==> src/rtl/mux_arb_pkg.sv <==
// Shared definitions for the round-robin arbitrated 8:1 mux:
// requester count, select width, hold-counter width, FSM state encoding
// and the one-hot to binary index helper.
package mux_arb_pkg;

  localparam int N_REQ = 8;
  localparam int SEL_W = 3;
  // Wide enough for the largest legal hold limit (255 -> max count 254).
  localparam int CNT_W = 8;

  typedef enum logic {
    IDLE = 1'b0,
    OWN  = 1'b1
  } arb_state_e;

  // Binary index of the set bit; returns 0 for an all-zero vector.
  function automatic logic [SEL_W-1:0] onehot_to_idx(input logic [N_REQ-1:0] oh);
    logic [SEL_W-1:0] idx;
    idx = '0;
    for (int i = 0; i < N_REQ; i++) begin
      if (oh[i]) idx = idx | SEL_W'(i);
    end
    return idx;
  endfunction

endpackage

==> src/rtl/rr_pick.sv <==
// Combinational rotating-priority search. Starting at (last+1) mod N_REQ
// and wrapping upward, returns the first set request bit. When mask_en is
// high the request at mask_idx is ignored, so the current owner can be
// excluded when looking for a successor.
module rr_pick #(
  parameter int N_REQ = mux_arb_pkg::N_REQ,
  parameter int SEL_W = mux_arb_pkg::SEL_W
) (
  input  logic [N_REQ-1:0] req,
  input  logic             mask_en,
  input  logic [SEL_W-1:0] mask_idx,
  input  logic [SEL_W-1:0] last,
  output logic             valid,
  output logic [SEL_W-1:0] idx
);

  logic [N_REQ-1:0] req_m;
  logic [SEL_W-1:0] cand;

  // Remove the masked requester, then scan from last+1 with wrap-around.
  always_comb begin
    req_m = req;
    if (mask_en) req_m[mask_idx] = 1'b0;
    valid = 1'b0;
    idx   = '0;
    cand  = '0;
    for (int i = 1; i <= N_REQ; i++) begin
      cand = SEL_W'((int'(last) + i) % N_REQ);
      if (!valid && req_m[cand]) begin
        valid = 1'b1;
        idx   = cand;
      end
    end
  end

endmodule

==> src/rtl/mux_rr_arbiter.sv <==
// Round-robin arbiter driving a shared 8:1 mux. Two-state FSM (IDLE/OWN)
// with registered one-hot grant, binary select, busy flag and mux output.
// Optional owner preemption after MAX_HOLD cycles is compiled in when the
// macro MUX_ARB_TIMEOUT_EN is defined; otherwise an owner keeps the grant
// until it drops its request.
//
// Handshake: req[i] is a level request; gnt[i] is the acknowledgement and
// stays high for as long as requester i owns the mux. A requester releases
// the mux by deasserting req[i]; the grant falls (or moves on) at the next
// rising edge. No other acknowledgement is involved.
module mux_rr_arbiter #(
  parameter int N_REQ    = mux_arb_pkg::N_REQ,
  parameter int SEL_W    = mux_arb_pkg::SEL_W,
  parameter int MAX_HOLD = 16
) (
  input  logic                    clk,
  input  logic                    rst_n,
  input  logic [N_REQ-1:0]        req,
  input  logic [N_REQ-1:0]        I,
  output logic [N_REQ-1:0]        gnt,
  output logic [SEL_W-1:0]        s,
  output logic                    busy,
  output logic                    y,
  output mux_arb_pkg::arb_state_e state_dbg
);

  import mux_arb_pkg::arb_state_e;
  import mux_arb_pkg::IDLE;
  import mux_arb_pkg::OWN;
  import mux_arb_pkg::CNT_W;
  import mux_arb_pkg::onehot_to_idx;

  if (MAX_HOLD < 2 || MAX_HOLD > 255) begin : g_bad_max_hold
    $error("MAX_HOLD must lie in 2..255");
  end

  arb_state_e       state_q, state_d;
  logic [N_REQ-1:0] gnt_q, gnt_d;
  logic [SEL_W-1:0] s_q, s_d;
  logic [SEL_W-1:0] last_q, last_d;
  logic             busy_q, busy_d;
  logic             y_q, y_d;
  logic             grant_new;

  logic             pick_valid;
  logic [SEL_W-1:0] pick_idx;

  // While owning, the owner is masked so a preemption picks someone else.
  rr_pick #(
    .N_REQ (N_REQ),
    .SEL_W (SEL_W)
  ) u_pick (
    .req      (req),
    .mask_en  (state_q == OWN),
    .mask_idx (s_q),
    .last     (last_q),
    .valid    (pick_valid),
    .idx      (pick_idx)
  );

`ifdef MUX_ARB_TIMEOUT_EN
  logic [CNT_W-1:0] cnt_q, cnt_d;
  logic             hold_full;
  assign hold_full = (cnt_q == CNT_W'(MAX_HOLD - 1));
`endif

  // Next-state, grant, select, busy and mux-output computation.
  always_comb begin
    state_d   = state_q;
    gnt_d     = gnt_q;
    last_d    = last_q;
    grant_new = 1'b0;

    case (state_q)
      IDLE: begin
        if (pick_valid) grant_new = 1'b1;
      end
      OWN: begin
        if (!req[s_q]) begin
          // Owner released: hand over directly, or go idle if nobody waits.
          if (pick_valid) begin
            grant_new = 1'b1;
          end else begin
            state_d = IDLE;
            gnt_d   = '0;
          end
        end
`ifdef MUX_ARB_TIMEOUT_EN
        else if (hold_full && pick_valid) begin
          grant_new = 1'b1;
        end
`endif
      end
      default: begin
        state_d = IDLE;
        gnt_d   = '0;
      end
    endcase

    if (grant_new) begin
      state_d = OWN;
      gnt_d   = N_REQ'(1) << pick_idx;
      last_d  = pick_idx;
    end

    // Select follows the grant and holds its value while idle.
    s_d    = (gnt_d != '0) ? onehot_to_idx(gnt_d) : s_q;
    busy_d = (state_d == OWN);
    // Output the input selected during the previous cycle, only while the
    // mux was and stays owned; zero whenever the arbiter is idle.
    y_d    = (busy_q && busy_d) ? I[s_q] : 1'b0;
  end

`ifdef MUX_ARB_TIMEOUT_EN
  // Hold counter: clears on every grant, saturates at MAX_HOLD-1.
  always_comb begin
    cnt_d = cnt_q;
    if (grant_new || state_d == IDLE) begin
      cnt_d = '0;
    end else if (!hold_full) begin
      cnt_d = cnt_q + CNT_W'(1);
    end
  end

  // Hold counter register.
  always_ff @(posedge clk or negedge rst_n) begin
    if (!rst_n) cnt_q <= '0;
    else        cnt_q <= cnt_d;
  end
`endif

  // FSM state and registered outputs; reset restarts the search at 0.
  always_ff @(posedge clk or negedge rst_n) begin
    if (!rst_n) begin
      state_q <= IDLE;
      gnt_q   <= '0;
      s_q     <= '0;
      last_q  <= SEL_W'(N_REQ - 1);
      busy_q  <= 1'b0;
      y_q     <= 1'b0;
    end else begin
      state_q <= state_d;
      gnt_q   <= gnt_d;
      s_q     <= s_d;
      last_q  <= last_d;
      busy_q  <= busy_d;
      y_q     <= y_d;
    end
  end

  assign gnt       = gnt_q;
  assign s         = s_q;
  assign busy      = busy_q;
  assign y         = y_q;
  assign state_dbg = state_q;

endmodule

==> config.mk <==
export PLATFORM = ihp-sg13g2
export DESIGN_NAME = mux_rr_arbiter
export DESIGN_NICKNAME = d
export VERILOG_FILES = /design/src/rtl/mux_arb_pkg.sv /design/src/rtl/rr_pick.sv /design/src/rtl/mux_rr_arbiter.sv
export SDC_FILE = /design/constraint.sdc
export NUM_CORES = 1
export LEC_CHECK = 0
export BUFFER_PORTS_ARGS = -buffer_cell sg13g2_buf_2
export CAP_MARGIN = 5
export CORE_ASPECT_RATIO = 1.25
export CORE_UTILIZATION = 25
export CTS_BUF_LIST = sg13g2_buf_4
export DETAILED_ROUTE_END_ITERATION = 7
export PLACE_DENSITY = 0.39
export SLEW_MARGIN = 10
export SYNTH_ARGS = -nofsm -noshare
export SYNTH_HDL_FRONTEND = slang
export SYNTH_SLANG_ARGS = --single-unit
==> constraint.sdc <==
create_clock -name clk -period 3.3 [get_ports clk]
set_input_delay 0.33 -clock clk [delete_from_list [all_inputs] [get_ports clk]]
set_output_delay 0.33 -clock clk [all_outputs]
set_load 0.02 [all_outputs]
; Word-level counts from Yosys, hierarchy flattened
; Index checks and enable logic that the tools add are counted.
[word_totals]
reg_bits = 16
elab_cells = 101
output_inout_bits = 14
[op_classes]
shifts = 1
reduce_logical = 17
order_cmp = 10
addsub = 8
n_mux = 57
bitwise = 3
[op_table]
columns = operator, n
row1 = 8-bit 2-to-1 mux, 5
row2 = 3-bit by 4-bit less-than comparator with 1-bit output (second input constant), 9
row3 = 3-bit 2-to-1 mux, 12
row4 = 1-bit binary-select mux with 3-bit select, 10
row5 = 1-bit 2-to-1 mux, 26
row6 = 3-bit adder (second input constant), 4
row7 = 1-bit logical AND, 9
row8 = 8-bit bitwise AND, 1
row9 = 8-bit inverter, 1
row10 = 8-bit nonzero test, 1
row11 = 1-bit by 3-bit left shift with 8-bit output (first input constant), 1
row12 = 1-bit zero test, 7
row13 = 3-bit by 1-bit adder with 3-bit output (second input constant), 2
row14 = 3-bit by 2-bit adder with 3-bit output (second input constant), 2
row15 = 2-bit 2-to-1 mux, 2
row16 = 1-bit demux with 3-bit select, 1
row17 = 3-bit by 1-bit greater-or-equal comparator with 1-bit output (second input constant), 1
row18 = 1-bit one-hot mux with 2 select lines, 1
row19 = 1-bit inverter, 1

; Logic depth before layout (Yosys ltp)
; Gate-level depths: netlist of run 1.
[logic_depth]
depth_word = 42
mapped_depth = 13
ltp_nobuf = 10

; Modules after synthesis
; A second synthesis of run 1 with hierarchy kept.
[unflattened]
cells_unflattened = 281
area_unflattened_um2 = 3895.2
[by_module_without_submodules]
columns = mod, area_each_um2, n_inst, cells_each
row1 = rr_pick, 2262.2, 1, 192
row2 = mux_rr_arbiter, 1633.0, 1, 89

; Worst setup path after synthesis of run 1
; No wires, ideal clock.
[synth_path]
path_kind = register to register
startpoint = reg busy (netlist name)
endpoint = reg s_q[0], in the netlist s[0]
stages_incl_launch_ff = 13
slack_ns = 1.326
t_arrival_ns = 1.853
period_less_slack_ns = 1.974
cell_sequence = dfrbpq_1 > buf_8 > nand3b_1 > o21ai_1 > and2_2 > mux4_1 > nand2_2 > nor4_2 > nand2_2 > o21ai_1 > buf_8 > a221oi_1 > nand2b_1
[synth_rtl]
columns = item, line_no
row1 = to (signal assigned), mux_rr_arbiter.sv:137  ; s_q <= '0;
row2 = to (signal assigned), mux_rr_arbiter.sv:144  ; s_q <= s_d;
row3 = to (decl), mux_rr_arbiter.sv:39  ; logic [SEL_W-1:0] s_q, s_d;

; Final worst setup path of run 1
[layout_path]
startpoint = reg s_q[1], in the netlist s[1]
endpoint = reg gnt_q[2], in the netlist gnt[2]
[layout_via]
elab_chain_len = 35
[layout_rtl]
columns = item, line_no
row1 = 3-bit by 4-bit less-than comparator with 1-bit output (implied by the code) / 3-bit by 1-bit greater-or-equal comparator with 1-bit output (equally long branches), rr_pick.sv:23  ; if (mask_en) req_m[mask_idx] = 1'b0;
row2 = 1-bit logical AND (implied by the code), rr_pick.sv:23
row3 = 1-bit 2-to-1 mux (implied by the code), rr_pick.sv:23
row4 = 1-bit demux with 3-bit select, rr_pick.sv:23
row5 = 8-bit inverter (no source line), -
row6 = 8-bit bitwise AND (no source line), -
row7 = 8-bit 2-to-1 mux, rr_pick.sv:23
row8 = 1-bit binary-select mux with 3-bit select, rr_pick.sv:29  ; if (!valid && req_m[cand]) begin
row9 = [... 20 more ...], -
row10 = 1-bit zero test, rr_pick.sv:29
row11 = 1-bit logical AND, rr_pick.sv:29
row12 = 1-bit 2-to-1 mux, rr_pick.sv:29
row13 = 1-bit 2-to-1 mux / 8-bit 2-to-1 mux (equally long branches), "mux_rr_arbiter.sv:76, mux_rr_arbiter.sv:81"
row14 = 1-bit 2-to-1 mux / 8-bit 2-to-1 mux (equally long branches), mux_rr_arbiter.sv:79  ; if (!req[s_q]) begin
row15 = 1-bit one-hot mux with 2 select lines / 8-bit 2-to-1 mux (equally long branches), mux_rr_arbiter.sv:74  ; case (state_q)
row16 = 8-bit 2-to-1 mux *, mux_rr_arbiter.sv:100  ; if (grant_new) begin
row17 = net gnt_d[2], mux_rr_arbiter.sv:38  ; logic [N_REQ-1:0] gnt_q, gnt_d;
row18 = to (signal assigned), mux_rr_arbiter.sv:143  ; gnt_q <= gnt_d;
row19 = to (decl), mux_rr_arbiter.sv:38
; Mark *: on every way through the listed nets, which the timed path passes. The rest lies on a longest branch. The select of a mux whose other input is x is not followed.
; A chain may end at the register's enable or synchronous reset.

==> impl_metrics.toml, run 1 <==
[clock_network]
htree_levels = 2
clkSinkCount = 16
tritoncts = "built"
clk_pin_slew_ns = 0.04
clock_latency_ns = 0.18
cts_max_path_buffers = 2
cts_setup_buffers = 0
clock-root-buffer = "buf_4"
cts_resized = 0
cts_hold_buf = 0
cts_buffers = 5

[sta]
slew_viol_final = 0
hold_viol = 0
slew_headroom_pct = 85.2
min_period_ns = 2.74
fin_skew_ns = 0.00346
rsz0062_at_grt = "false"
finalSetupViolations = 0
tightest_slew_ns = 0.371
drv_fanout = 0
period_share_pct = 83.1
fmax_mhz = 365
setup_tns_ns = 0

[route]
vias = 2156
drc = 0
viasPerCell = 6.72
drt_iter0_drc = 163
wl_mm = 9.56
drt-pass1-iter-count = 4
ant_nets = 0
wl_per_cell_um = 29.8

[floorplanning]
core.rowCount = 34
ios = 32
dieArea_sq_mm = 0.0237
die_w_um = 141
nWellTaps = 0
initial_utilization_pct = 26.0
core_area_sq_mm = 0.0136
die_y_um = 168

[cells_and_area]
final_nets = 341
diodes = 0
fin_cells = 321
nFillCells = 975
area_growth_syn_to_layout_pct = 8.58
mostFrequentLayoutCells = "36 x o21ai_1, 31 x nand2_1, 31 x buf_2"
drive_gt1_share_pct = 13.1
layout_commonest_cell = "o21ai_1"

[yosys]
syn_nets = 300
ys_seq_area_share_pct = 22.2
synth_ff_type = "dfrbpq_1"
synth_cell_types = 31
synth_seq_cells = 16
ys_warn_count = 1
synth_area_leaders = "dfrbpq_1 22%, o21ai_1 9.2%, mux4_1 7.6%"
syn_avg_cell_area_sq_um = 12.5
synth_largest_area_cell = "dfrbpq_1"
synthCells = 282
synth_area_sq_mm = 0.00353
yosysTopAreaCellShare_pct = 22.2

[worst_hold_path]
hp-class = "flip-flop to flip-flop"
min_to = "gnt[4]$_DFF_PN0_"
hp-start = "gnt[4]$_DFF_PN0_"
whs_path_depth = 2

[worst_setup_path]
path_max_fanout = 8
required_ns = 3.37
r2r_slack_ns = 0.56
crit_path_end_kind = "flip-flop"
r2r-end = "gnt[2]$_DFF_PN0_"
cp-start-kind = "flip-flop"
cp-startpoint = "s[1]$_DFFE_PN0P_"
reg2reg_depth = 12
r2r_start = "s[1]$_DFFE_PN0P_"
crit_arrival_ns = 2.81
critical_path_class = "flip-flop to flip-flop"

[place]
gp_congestion = 0.480
dp_hpwl_mm = 7.77
place_inst = 316
io_buffers = 31

[global_routing]
antenna_found_initial = 0
grt_pass1_wl_mm = 14.9
overflow = 0
grt.total_usage_pct = 5.55
grt_start_max_net_pins = 9
grt_pass1_vias = 2172

[status]
outcome = "completed"

[run]
maxCapViolCount = 0
[sequential cells by signal (all words and copies together), names as in the netlist]
name,count
gnt,8
last_q,3
s,3
busy,1
y,1
[routing by layer]
metal   track usage [%]  routed length (um)
Metal2             15.3                5490
Metal5                0                   0
Metal3             7.60                3730
Metal4            0.115                 338
[kinds of logic after synthesis]
kind of cell | synth area share (%)
compound gates | 25.3
buf+inv | 7.96
flops | 22.2
mux | 10.6
simple gates | 33.9
[area by class of cell]
| class | instances | area, sq um | area share [%] |
|---|---|---|---|
| Sequential cell | 16 | 784 | 20.4 |
| Multi-Input combinational cell | 234 | 2470 | 64.3 |
| Clock buffer | 5 | 72.6 | 1.89 |
| Inverter | 13 | 70.8 | 1.84 |
| Timing Repair Buffer | 53 | 441 | 11.5 |
[worst max path at each step]
stage                            end  cells past startpoint
global route        gnt[7]$_DFF_PN0_                     12
global placement    gnt[6]$_DFF_PN0_                     12
finish              gnt[2]$_DFF_PN0_                     12
detailed placement  gnt[2]$_DFF_PN0_                     12
floorplan           s[0]$_DFFE_PN0P_                     12
CTS                 gnt[7]$_DFF_PN0_                     12
[through the flow]
stage	worst slack [ns]	util, %	hold slack [ns]	area [sq um]
CTS	0.560	28.3	0.311	3840
detailed placement	0.613	27.7	0.290	3760
finish	0.559	28.3	0.311	3840
floorplan	1.33	-	0.329	3530
global route	0.241	28.3	0.335	3840
global placement	0.622	27.7	0.302	3760
[critical path: stages, from the launching register on]
cell      delay [ns]
dfrbpq_1        0.22
buf_1           0.18
nand4_1         0.30
nand3_1         0.20
a21oi_1         0.12
nor4_1          0.33
nand2_1         0.16
nor4_2          0.23
nand2_2         0.15
o21ai_1         0.31
buf_1           0.24
and2_1          0.12
a21o_1          0.07
[Yosys cell counts, types with 8 or more instances]
library cell	number
a21oi_1	27
nor2_1	14
inv_1	13
nor2b_1	13
a21o_1	8
a22oi_1	11
and2_1	21
o21ai_1	36
nand2_1	31
nand3_1	13
dfrbpq_1	16
nand2b_1	8
buf_1	11
Power of run 1 is not shown: default switching activity piles up to over one toggle a cycle in this logic, so the estimate is an artifact.
==> run 2: changes to the inputs <==
--- a/config.mk
+++ b/config.mk
@@ -5,13 +5,14 @@
 export SDC_FILE = /design/constraint.sdc
 export NUM_CORES = 1
 export LEC_CHECK = 0
+export ABC_AREA = 1
 export BUFFER_PORTS_ARGS = -buffer_cell sg13g2_buf_2
 export CAP_MARGIN = 5
 export CORE_ASPECT_RATIO = 1.25
 export CORE_UTILIZATION = 25
 export CTS_BUF_LIST = sg13g2_buf_4
 export DETAILED_ROUTE_END_ITERATION = 7
-export PLACE_DENSITY = 0.39
+export PLACE_DENSITY = 0.42
 export SLEW_MARGIN = 10
 export SYNTH_ARGS = -nofsm -noshare
 export SYNTH_HDL_FRONTEND = slang
==> constraint.sdc (replaced) <==
create_clock -name clk -period 2.5 [get_ports clk]
set_input_delay 0.25 -clock clk [delete_from_list [all_inputs] [get_ports clk]]
set_output_delay 0.25 -clock clk [all_outputs]
set_load 0.02 [all_outputs]
==> run 2 against run 1 <==
  * Global-route usage down 0.76 points
  * Register-to-register slack worse by 0.26 ns
  * Worst setup slack worse by 0.26 ns
  * First-iteration DRC count down 50%
  * Non-clock buffer count down 15
  * Fmax up 24%
  * Largest cell class unchanged
  * Highest routed layer unchanged
==> impl_metrics.toml, run 2 <==
[sta]
slew_headroom_pct = 87.9
period_share_pct = 88.1
tightest_slew_ns = 0.303
setup_tns_ns = 0
layout_setup_ws_ns = 0.297
finalSetupViolations = 0
slew_viol_final = 0
fmax_mhz = 454
rsz0062_at_grt = "false"
drv_fanout = 0
fin_skew_ns = 0.00664
min_period_ns = 2.20
hold_viol = 0

[yosys]
ys_warn_count = 1
synth_seq_cells = 16
ys_seq_area_share_pct = 27.2
yosys-top-cells-count = "56 x nand3_1, 45 x nand2_1, 29 x nor2_1"
syn_avg_cell_area_sq_um = 11.2
synth.most_common_cell = "nand3_1"
synthCells = 257
synth_area_sq_mm = 0.00288
synth_ff_type = "dfrbpq_1"
yosysTopAreaCellShare_pct = 27.2
synth_largest_area_cell = "dfrbpq_1"
synth_area_leaders = "dfrbpq_1 27%, nand3_1 18%, nand2_1 11%"
syn_nets = 275
synth_cell_types = 24

[floorplanning]
initial_utilization_pct = 25.7
die_w_um = 131
nWellTaps = 0
ios = 32
core.rowCount = 31
die_y_um = 155
dieArea_sq_mm = 0.0203
core_area_sq_mm = 0.0112

[place]
place_inst = 290
place_ws_ns = 0.266
dp_hpwl_mm = 5.77
gp_congestion = 0.478
io_buffers = 31

[worst_setup_path]
cp-startpoint = "last_q[0]$_DFFE_PN1P_"
reg2reg_depth = 21
crit_chain = "buf_1 -> nand3_1 -> nand3_1 -> nand2_1 -> nor2_1 -> nor2_1 -> nand2_1 -> nor3_2 -> nand3_1 -> nand2_1 -> a21oi_1 -> nand2_1 -> nor2_1 -> nor2_1 -> nand2_1 -> nand2_2 -> nor2_2 -> nand2_2 -> nor2_2 -> nand2_1 -> nand2_1"
slowest_delay_ns = 0.27
cp.buffers_inverters = 1
critical_path_class = "flip-flop to flip-flop"
crit_path_end_kind = "flip-flop"
cpLargestDelayFamily = "simple AND/OR/NAND/NOR gates"
r2r_start = "last_q[0]$_DFFE_PN1P_"
r2r-end = "s[1]$_DFFE_PN0P_"
cp-start-kind = "flip-flop"
r2r_slack_ns = 0.30
path_max_fanout = 8
crit_arrival_ns = 2.27
crit_top_cell = "nand2_1"
cp_slowest_cell = "dfrbpq_1"
required_ns = 2.57

[cells_and_area]
final_nets = 316
layout_commonest_cell = "nand3_1"
fin_cells = 296
drive_gt1_share_pct = 28.0
mostFrequentLayoutCells = "56 x nand3_1, 45 x nand2_1, 31 x buf_2"
area_growth_syn_to_layout_pct = 11.9
largest_reg_flops = 8
diodes = 0

[clock_network]
cts_hold_buf = 0
cts_max_path_buffers = 2
clock-root-buffer = "buf_4"
cts_buffers = 5
clock_latency_ns = 0.19
htree_levels = 2
clk_pin_slew_ns = 0.04
tritoncts = "built"
clkSinkCount = 16

[worst_hold_path]
hp-class = "primary input to async pin"

[route]
viasPerCell = 5.84
ant_nets = 0
wl_per_cell_um = 23.1
drt_iter0_drc = 82
drc = 0
vias = 1730
wl_mm = 6.82
drt-pass1-iter-count = 4

[status]
outcome = "completed"

[global_routing]
overflow = 0
grt_start_max_net_pins = 9
grt.total_usage_pct = 4.79
antenna_found_initial = 0
grt_pass1_vias = 1798
grt_pass1_wl_mm = 10.9

[run]
maxCapViolCount = 0
-- run 2: cell types whose count changed after synthesis, moves of 12 or more --
| cell | delta |
|---|---|
| a21oi_1 | -12 |
| nand3_1 | +43 |
| nand2_2 | +19 |
| and2_1 | -19 |
| o21ai_1 | -30 |
| nor2_1 | +15 |
| nand2_1 | +14 |
-- run 2: what timing repair did --
action / 4_1_cts / 5_1_grt
setup endpoints to repair: 0 / 2
setup buffers: 0 / 1
resized for setup: 0 / 1
-- run 2: cells by family after synthesis --
logic type	after synthesis	synth area share (%)
xor+xnor	3	1.51
simple gates	179	54.7
flops	16	27.2
compound gates	24	7.87
buf+inv	35	8.75
-- run 2: final cells by class --
class	count	area, sq um
Fill cell	808	7970
Multi-Input combinational cell	206	1850
Sequential cell	16	786
Timing Repair Buffer	38	332
Inverter	31	189
Clock buffer	5	72.6
-- run 2: worst max path at each step --
stage / end / slack (ns) / cells after the start
2_1_floorplan: s[1]$_DFFE_PN0P_ / 0.62 / 23
3_3_place_gp: s[1]$_DFFE_PN0P_ / 0.26 / 21
3_5_place_dp: s[1]$_DFFE_PN0P_ / 0.27 / 20
4_1_cts: s[1]$_DFFE_PN0P_ / 0.25 / 20
5_1_grt: s[0]$_DFFE_PN0P_ / 0.0008 / 21
6_report: s[1]$_DFFE_PN0P_ / 0.30 / 21
-- run 2: through the flow --
| stage | cell area [sq um] | utilization [%] | hold WS, ns |
|---|---|---|---|
| CTS | 3220 | 28.7 | 0.232 |
| global route | 3220 | 28.8 | 0.232 |
| floorplan | 2880 | - | 0.347 |
| detailed placement | 3140 | 28.1 | 0.315 |
| finish | 3220 | 28.8 | 0.236 |
| global placement | 3140 | 28.1 | 0.323 |
-- run 2: routing by layer --
layer   wire [um]  part of all wire [%]  track usage [%]  vias up
Metal1          -                     -                -      925
Metal5          0                     0                0        -
Metal2       3980                    58             13.1      781
Metal4        136                   2.0                0        0
Metal3       2710                    40             6.95       24
Power of run 2 is left out for the same reason.
==> run 3: changes to the inputs <==
--- a/config.mk
+++ b/config.mk
@@ -5,14 +5,13 @@
 export SDC_FILE = /design/constraint.sdc
 export NUM_CORES = 1
 export LEC_CHECK = 0
-export ABC_AREA = 1
 export BUFFER_PORTS_ARGS = -buffer_cell sg13g2_buf_2
 export CAP_MARGIN = 5
 export CORE_ASPECT_RATIO = 1.25
 export CORE_UTILIZATION = 25
 export CTS_BUF_LIST = sg13g2_buf_4
 export DETAILED_ROUTE_END_ITERATION = 7
-export PLACE_DENSITY = 0.42
+export PLACE_DENSITY = 0.41
 export SLEW_MARGIN = 10
 export SYNTH_ARGS = -nofsm -noshare
 export SYNTH_HDL_FRONTEND = slang
==> run 3 against run 2 <==
  * Wire length grew 39%
  * Count of clock-buffer cells in the layout is the same
  * Cell area grew 25%
  * Non-clock buffer count grew 37
  * Die area grew 17%
  * Worst hold slack gained 0.0045 ns
  * Critical path depth shrank 10
  * First-iteration DRC count grew 63%
  * Critical endpoint is now gnt[6]$_DFF_PN0_
==> impl_metrics.toml, run 3 (same netlist as run 1, synthesis figures left out) <==
[floorplanning]
ios = 32
core.rowCount = 34
dieArea_sq_mm = 0.0237
die_w_um = 141
initial_utilization_pct = 26.0
die_y_um = 168
core_area_sq_mm = 0.0136
nWellTaps = 0

[worst_setup_path]
critical_path_class = "flip-flop to flip-flop"
cp-start-kind = "flip-flop"
crit_chain = "buf_1 -> nand2b_2 -> o21ai_1 -> nand2_1 -> a221oi_1 -> a22oi_1 -> o21ai_1 -> a221oi_1 -> a22oi_1 -> and3_1 -> a21o_1"
cp_slowest_cell = "and3_1"
crit_path_end_kind = "flip-flop"
path_max_fanout = 8
required_ns = 2.57
cp.buffers_inverters = 1
crit_arrival_ns = 2.34
cpLargestDelayFamily = "compound AO/OA/AOI/OAI gates"
slowest_delay_ns = 0.28

[global_routing]
grt.total_usage_pct = 5.54
overflow = 0
grt_pass1_vias = 2245
grt_start_max_net_pins = 9
grt_pass1_wl_mm = 14.9
antenna_found_initial = 0

[sta]
period_share_pct = 90.9
slew_headroom_pct = 88.2
setup_tns_ns = 0
drv_fanout = 0
hold_viol = 0
tightest_slew_ns = 0.297
slew_viol_final = 0
min_period_ns = 2.27
fin_skew_ns = 0.00314
rsz0062_at_grt = "false"
finalSetupViolations = 0
fmax_mhz = 440

[clock_network]
clkSinkCount = 16
clock_latency_ns = 0.18
clock-root-buffer = "buf_4"
htree_levels = 2
tritoncts = "built"
cts_buffers = 5
cts_resized = 0
cts_max_path_buffers = 2
clk_pin_slew_ns = 0.04
cts_hold_buf = 0

[cells_and_area]
largest_reg_flops = 8
diodes = 0
drive_gt1_share_pct = 13.4
layout_commonest_cell = "buf_1"
area_growth_syn_to_layout_pct = 13.7
final_nets = 363
mostFrequentLayoutCells = "40 x buf_1, 36 x o21ai_1, 34 x buf_2"

[place]
dp_hpwl_mm = 7.96
gp_congestion = 0.469
io_buffers = 31

[route]
ant_nets = 0
wl_per_cell_um = 27.7
viasPerCell = 6.59
wl_mm = 9.51
drt_iter0_drc = 134
drc = 0
drt-pass1-iter-count = 6
vias = 2262

[worst_hold_path]
hp-class = "primary input to async pin"

[run]
maxCapViolCount = 0

[status]
outcome = "completed"
-- run 3: cell count changes in the layout (fill, tap and decap cells not counted), moves of 9 or more --
cell,previous run,this run
a21oi_1,15,27
buf_1,7,40
nand3_1,56,13
nor2_1,29,14
inv_1,22,13
nor2_2,10,0
and2_1,2,21
a22oi_1,2,11
nand2_1,45,31
o21ai_1,6,36
nand2_2,22,3
-- run 3: routing by layer --
| layer | wire, um | up-vias | GRT usage (%) | share of wire, % |
|---|---|---|---|---|
| Metal5 | 0 | - | 0 | 0 |
| Metal4 | 539 | 0 | 0.632 | 5.7 |
| Metal2 | 5480 | 1034 | 15.5 | 58 |
| Metal1 | - | 1159 | - | - |
| Metal3 | 3490 | 69 | 7.04 | 37 |
-- run 3: area by class of cell --
| type | instances | area, sq um |
|---|---|---|
| Clock buffer | 5 | 72.6 |
| Fill cell | 966 | 9550 |
| Timing Repair Buffer | 75 | 622 |
| Sequential cell | 16 | 784 |
| Inverter | 13 | 70.8 |
| Multi-Input combinational cell | 234 | 2470 |
-- run 3: path summary, 6_finish.rpt --
path	startpoint	endpoint	slack, ns	cells past startpoint
min in group clk	gnt[4]$_DFF_PN0_	gnt[4]$_DFF_PN0_	0.31	2
worst min register to register	gnt[4]$_DFF_PN0_	gnt[4]$_DFF_PN0_	0.31	2
max in group asynchronous	rst_n	y$_DFF_PN0_	1.95	2
worst max-delay path	s[1]$_DFFE_PN0P_	gnt[6]$_DFF_PN0_	0.23	11
worst max register to register	s[1]$_DFFE_PN0P_	gnt[6]$_DFF_PN0_	0.23	11
worst min-delay path	rst_n	gnt[7]$_DFF_PN0_	0.24	1
-- run 3: what timing repair did --
action,CTS,global route
hold endpoints to repair,0,0
endpoints found under the setup margin,0,11
setup buffers,0,2
-- run 3: per-stage QoR --
| stage | utilization, % | area (sq um) | setup WS (ns) | cells | hold slack, ns |
|---|---|---|---|---|---|
| 6_report | 29.6 | 4020 | 0.228 | 343 | 0.241 |
| 5_1_grt | 29.6 | 4020 | 0.0111 | 343 | 0.230 |
| 4_1_cts | 29.5 | 4000 | 0.146 | 341 | 0.236 |
| 3_5_place_dp | 28.9 | 3930 | 0.166 | 336 | 0.304 |
| 3_3_place_gp | 28.9 | 3930 | 0.142 | 336 | 0.296 |
| 2_1_floorplan | - | 3530 | 0.526 | 282 | 0.329 |
Power of run 3 is left out for the same reason.
